===== src/rtl/niosii_onchip_mem_loader.sv =====
// Byte-stream loader that packs bytes little-endian into 32-bit words and fills on-chip program RAM.
// Optional MEM_LOADER_VERIFY_EN adds a readback pass that compares the sum of stored words to the checksum.
module niosii_onchip_mem_loader #(
    parameter int ADDR_W = 14,
    parameter int DEPTH  = 12000
) (
    input  logic              clk,
    input  logic              reset,
    input  logic              start,
    input  logic [ADDR_W-1:0] base_addr,
    input  logic [ADDR_W-1:0] word_count,
    input  logic [7:0]        byte_data,
    input  logic              byte_valid,
    output logic              byte_ready,
    output logic [ADDR_W-1:0] mem_address,
    output logic [3:0]        mem_byteenable,
    output logic              mem_chipselect,
    output logic              mem_write,
    output logic [31:0]       mem_writedata,
    output logic              mem_clken,
    input  logic [31:0]       mem_readdata,
    output logic              busy,
    output logic              done,
    output logic              error,
    output logic [31:0]       checksum
);

    // state | meaning
    // IDLE   | waiting for start
    // FILL   | accepting bytes into the word buffer
    // WRITE  | one-cycle write of the assembled word
    // VERIFY | readback pass (only with MEM_LOADER_VERIFY_EN)
    // DONE   | one-cycle completion pulse
`ifdef MEM_LOADER_VERIFY_EN
    typedef enum logic [2:0] {S_IDLE, S_FILL, S_WRITE, S_VERIFY, S_DONE} state_t;
`else
    typedef enum logic [2:0] {S_IDLE, S_FILL, S_WRITE, S_DONE} state_t;
`endif

    localparam logic [ADDR_W:0] DEPTH_L = (ADDR_W + 1)'(DEPTH);

    state_t            state, state_nxt;
    logic [ADDR_W-1:0] cnt_q;
    logic [ADDR_W-1:0] addr_q;
    logic [ADDR_W-1:0] words_q;
    logic [1:0]        idx_q;
    logic [31:0]       word_q;
    logic [31:0]       checksum_q;
    logic              error_q;
    logic [ADDR_W:0]   end_addr;
    logic              range_err;
    logic              last_word;

    assign end_addr  = {1'b0, base_addr} + {1'b0, word_count};
    assign range_err = end_addr > DEPTH_L;
    assign last_word = (words_q + ADDR_W'(1)) == cnt_q;

`ifdef MEM_LOADER_VERIFY_EN
    logic [ADDR_W-1:0] base_q;
    logic [ADDR_W-1:0] vcnt_q;
    logic [31:0]       vsum_q;
`else
    logic unused_readdata;
    assign unused_readdata = ^mem_readdata;
`endif

    always_comb begin
        state_nxt      = state;
        byte_ready     = 1'b0;
        mem_chipselect = 1'b0;
        mem_write      = 1'b0;
        mem_byteenable = 4'h0;
        done           = 1'b0;
        case (state)
            S_IDLE: begin
                if (start) begin
                    if (word_count == '0 || range_err) state_nxt = S_DONE;
                    else                               state_nxt = S_FILL;
                end
            end
            S_FILL: begin
                byte_ready = 1'b1;
                if (byte_valid && idx_q == 2'd3) state_nxt = S_WRITE;
            end
            S_WRITE: begin
                mem_chipselect = 1'b1;
                mem_write      = 1'b1;
                mem_byteenable = 4'hF;
                if (last_word) begin
`ifdef MEM_LOADER_VERIFY_EN
                    state_nxt = S_VERIFY;
`else
                    state_nxt = S_DONE;
`endif
                end else begin
                    state_nxt = S_FILL;
                end
            end
`ifdef MEM_LOADER_VERIFY_EN
            S_VERIFY: begin
                mem_chipselect = 1'b1;
                if (vcnt_q == cnt_q) state_nxt = S_DONE;
            end
`endif
            S_DONE: begin
                done      = 1'b1;
                state_nxt = S_IDLE;
            end
            default: state_nxt = S_IDLE;
        endcase
    end

    always_ff @(posedge clk) begin
        if (reset) begin
            state      <= S_IDLE;
            cnt_q      <= '0;
            addr_q     <= '0;
            words_q    <= '0;
            idx_q      <= '0;
            word_q     <= '0;
            checksum_q <= '0;
            error_q    <= 1'b0;
`ifdef MEM_LOADER_VERIFY_EN
            base_q     <= '0;
            vcnt_q     <= '0;
            vsum_q     <= '0;
`endif
        end else begin
            state <= state_nxt;
            case (state)
                S_IDLE: begin
                    if (start) begin
                        cnt_q      <= word_count;
                        addr_q     <= base_addr;
                        words_q    <= '0;
                        idx_q      <= '0;
                        checksum_q <= '0;
                        error_q    <= (word_count != '0) && range_err;
`ifdef MEM_LOADER_VERIFY_EN
                        base_q     <= base_addr;
`endif
                    end
                end
                S_FILL: begin
                    if (byte_valid) begin
                        word_q[{idx_q, 3'b000} +: 8] <= byte_data;
                        idx_q                        <= idx_q + 2'd1;
                    end
                end
                S_WRITE: begin
                    checksum_q <= checksum_q + word_q;
                    words_q    <= words_q + ADDR_W'(1);
`ifdef MEM_LOADER_VERIFY_EN
                    // Rewind to the first word so readback starts on the next cycle.
                    if (last_word) begin
                        addr_q <= base_q;
                        vcnt_q <= '0;
                        vsum_q <= '0;
                    end else begin
                        addr_q <= addr_q + ADDR_W'(1);
                    end
`else
                    addr_q <= addr_q + ADDR_W'(1);
`endif
                end
`ifdef MEM_LOADER_VERIFY_EN
                S_VERIFY: begin
                    addr_q <= addr_q + ADDR_W'(1);
                    vcnt_q <= vcnt_q + ADDR_W'(1);
                    // Read data trails the presented address by one cycle.
                    if (vcnt_q != '0) vsum_q <= vsum_q + mem_readdata;
                    if (vcnt_q == cnt_q && (vsum_q + mem_readdata) != checksum_q) error_q <= 1'b1;
                end
`endif
                default: ;
            endcase
        end
    end

    assign busy          = (state != S_IDLE);
    assign mem_address   = addr_q;
    assign mem_writedata = word_q;
    assign mem_clken     = 1'b1;
    assign checksum      = checksum_q;
    assign error         = error_q;

endmodule


===== config.mk =====
export PLATFORM = ihp-sg13g2
export DESIGN_NAME = niosii_onchip_mem_loader
export DESIGN_NICKNAME = d
export VERILOG_FILES = /design/src/rtl/niosii_onchip_mem_loader.sv
export SDC_FILE = /design/constraint.sdc
export NUM_CORES = 1
export LEC_CHECK = 0
export BUFFER_PORTS_ARGS = -buffer_cell sg13g2_buf_2
export CORE_UTILIZATION = 60
export DETAILED_ROUTE_END_ITERATION = 8
export HOLD_SLACK_MARGIN = 0.15
export PLACE_DENSITY = 0.86
export SLEW_MARGIN = 20
export SYNTH_ARGS = -nofsm -noshare
export SYNTH_HDL_FRONTEND = slang
export SYNTH_SLANG_ARGS = --single-unit

===== constraint.sdc =====
create_clock -name clk -period 4.3 [get_ports clk]
set_input_delay 0.43 -clock clk [delete_from_list [all_inputs] [get_ports clk]]
set_output_delay 0.43 -clock clk [all_outputs]
set_load 0.01 [all_outputs]

==> results.json <==
{
  "drt_wl_total_um": 30710,
  "final_cell_mix": "nand2_1, buf_2, nor2_1, tiehi",
  "maxSlewViolCount": 0,
  "slew_headroom_pct": 76.96,
  "multi_input_area_sq_um": 7916,
  "cts_root_buffer": "buf_8",
  "critPathRequiredTime_ns": 4.48,
  "drive_gt1_share_pct": 11.22,
  "rsz0062_at_grt": "no",
  "synth_top_area_share_pct": 37.32,
  "tightestPinTransition_ns": 0.5778,
  "via_count": 7975,
  "netlist_instances": 1093,
  "crit_type": "flip-flop to flip-flop",
  "worstPathCellList": "xnor2_1, nor4_1, nand3b_1, and2_1, a221oi_1, a221oi_1, or3_1, a221oi_1, a221oi_1, xor2_1, or4_1, nand3_1",
  "metal4_length_um": 1456,
  "cts_hold_buf": 0,
  "wire_per_inst_um": 23.61,
  "dr_wl_metal3_um": 13810,
  "fin_crit_ns": 2.752,
  "violations": "fanout limit",
  "min_period_over_period_pct": 64.00,
  "place.gp.congestion": 0.5439,
  "setup_viol": 0,
  "synth_area_sq_um": 14570,
  "synthDistinctLibCells": 33,
  "total_power_mw": 2.603,
  "grt_first_pass_wirelength_um": 49720,
  "fillers": 1166,
  "grt.overflow.total": 0,
  "cts_buffers": 17,
  "yosys_warnings": 1,
  "drv_fanout": 1,
  "grt_start_max_net_pins": 17,
  "clkSinkCount": 111,
  "cts_max_path_buffers": 2,
  "boundaryPins": 161,
  "slowest_delay_ns": 0.49,
  "synth_area_leaders": "dfrbpq_1, nand2_1, a21oi_1",
  "run_status": "complete, but fails checks",
  "drc": 0,
  "ys_seq_elements": 111,
  "drt-metal2-wl_um": 15390,
  "rows": 40,
  "die_x_um": 190.9,
  "core-area_sq_um": 23510,
  "antenna_found_initial": 0,
  "ys_seq_area_share_pct": 37.32,
  "top_layer": "Metal5",
  "yosysTopAreaCell": "dfrbpq_1",
  "hold_viol": 0,
  "syn_avg_cell_area_sq_um": 13.33,
  "syn_to_final_growth_pct": 14.98,
  "maxCapViolCount": 0,
  "nets": 1374,
  "hold_path.class": "flip-flop to flip-flop",
  "setup_tns_ns": 0,
  "critical_path.endpoint_type": "flip-flop",
  "cts_resized": 0,
  "layout_commonest_cell": "nand2_1",
  "dieArea_sq_um": 36420,
  "initial_core_util_pct": 61.98,
  "path_delay_family": "compound AO/OA/AOI/OAI gates",
  "grt_pass1_vias": 8008,
  "viasPerCell": 6.130,
  "drt-initial-drc-count": 490,
  "regArea_sq_um": 5438,
  "peakVddDrop_v": 0.001702,
  "track_usage_pct": 11.42,
  "dpl.hpwl_um": 24070,
  "worstPathArrival_ns": 2.94,
  "cp_common_cell": "a221oi_1",
  "hold_ws_ns": 0.3076,
  "critPathLaunchType": "flip-flop",
  "cp_slowest_cell": "a221oi_1",
  "p_leak_nw": 505.3,
  "worst-path-max-fanout": 7,
  "cellPowerDensity_nw_per_um2": 155.4,
  "crit_buf_inv": 0,
  "timing.fmax_ghz": 0.3634,
  "well_tap_count": 0,
  "clk_pin_slew_ns": 0.03,
  "diodes": 0,
  "firstDrtPassIters": 5,
  "h-tree-depth": 4,
  "fp.dieH_um": 190.9,
  "clk_latency_ns": 0.31,
  "ant_nets": 0,
  "port_buffers": 127,
  "cts_tree": "built",
  "post-cts-setup-buffers": 0,
  "finClkSkew_ns": 0.01791,
  "fin_util_pct": 71.26
}
-- power breakdown --
| part | switching [mW] | internal (mW) |
|---|---|---|
| sequential | 0.0246 | 1.44 |
| combinational | 0.180 | 0.102 |
| clock | 0.294 | 0.558 |
-- worst reg2reg max path, stage delays in order, from the launching register on --
cell and delay [ns]:
dfrbpq_1 0.26, xnor2_1 0.12, nor4_1 0.19, nand3b_1 0.20
and2_1 0.15, a221oi_1 0.49, a221oi_1 0.20, or3_1 0.24
a221oi_1 0.23, a221oi_1 0.18, xor2_1 0.15, or4_1 0.18
nand3_1 0.04
-- Yosys cell counts --
library cell	instances
a22oi_1	35
a21o_1	33
buf_8	3
and2_1	30
nand4_1	27
buf_1	77
and3_1	9
buf_4	8
nand3b_1	14
nand3_1	41
xor2_1	20
or4_2	1
nand2b_1	25
buf_2	20
or2_1	17
buf_16	1
nor3_2	1
nand2_1	139
a221oi_1	23
nor3_1	32
o21ai_1	88
a21oi_1	111
inv_1	44
nor4_1	14
dfrbpq_1	111
and4_1	3
or4_1	8
nor2b_1	7
nor2_1	113
tiehi	1
or3_1	4
xnor2_1	28
mux2_1	5
-- area by class of cell --
type | count | area share [%]
inverters | 44 | 1.429
clock inverters | 1 | 0.03249
flip-flops and latches | 111 | 32.45
clock buffers | 17 | 4.472
multi-input cells | 828 | 47.24
tie cells | 112 | 4.851
repair buffers | 188 | 9.518
-- registers in the layout, summed over array words and instances (netlist names) --
register / cells
error: 1
mem_address: 14
cnt_q: 14
mem_writedata: 32
words_q: 14
state: 2
checksum: 32
idx_q: 2
-- layer usage --
layer | global-route usage, % | vias up
Metal5 | 0 | -
Metal2 | 27.87 | 3535
Metal3 | 18.52 | 271
Metal1 | - | 4158
Metal4 | 0.2444 | 11
-- stage by stage --
step	worst slack, ns	instances	instance area [sq um]
2_1_floorplan	2.130	1204	15380
3_3_place_gp	1.729	1283	16000
3_5_place_dp	1.648	1283	16000
4_1_cts	1.607	1301	16760
5_1_grt	1.365	1301	16760
6_report	1.548	1301	16760
-- worst paths after layout --
kind              cells past startpoint      endpoint        start  slack [ns]
setup / recovery                     12  checksum[27]  checksum[5]        1.55
hold reg to reg                       2      cnt_q[0]     cnt_q[0]        0.31
setup reg to reg                     12  checksum[27]  checksum[5]        1.55
hold / removal                        2      cnt_q[0]     cnt_q[0]        0.31
-- logic make-up after synthesis --
logic type | after synthesis | synth area share [%]
other | 1 | 0.04981
flip-flops | 111 | 37.32
AO/OA/AOI/OAI | 290 | 20.16
XOR/XNOR | 48 | 4.781
AND/OR/NAND/NOR | 485 | 28.75
multiplexers | 5 | 0.6226
buffers and inverters | 153 | 8.317
(Power assumes the default switching activity.)
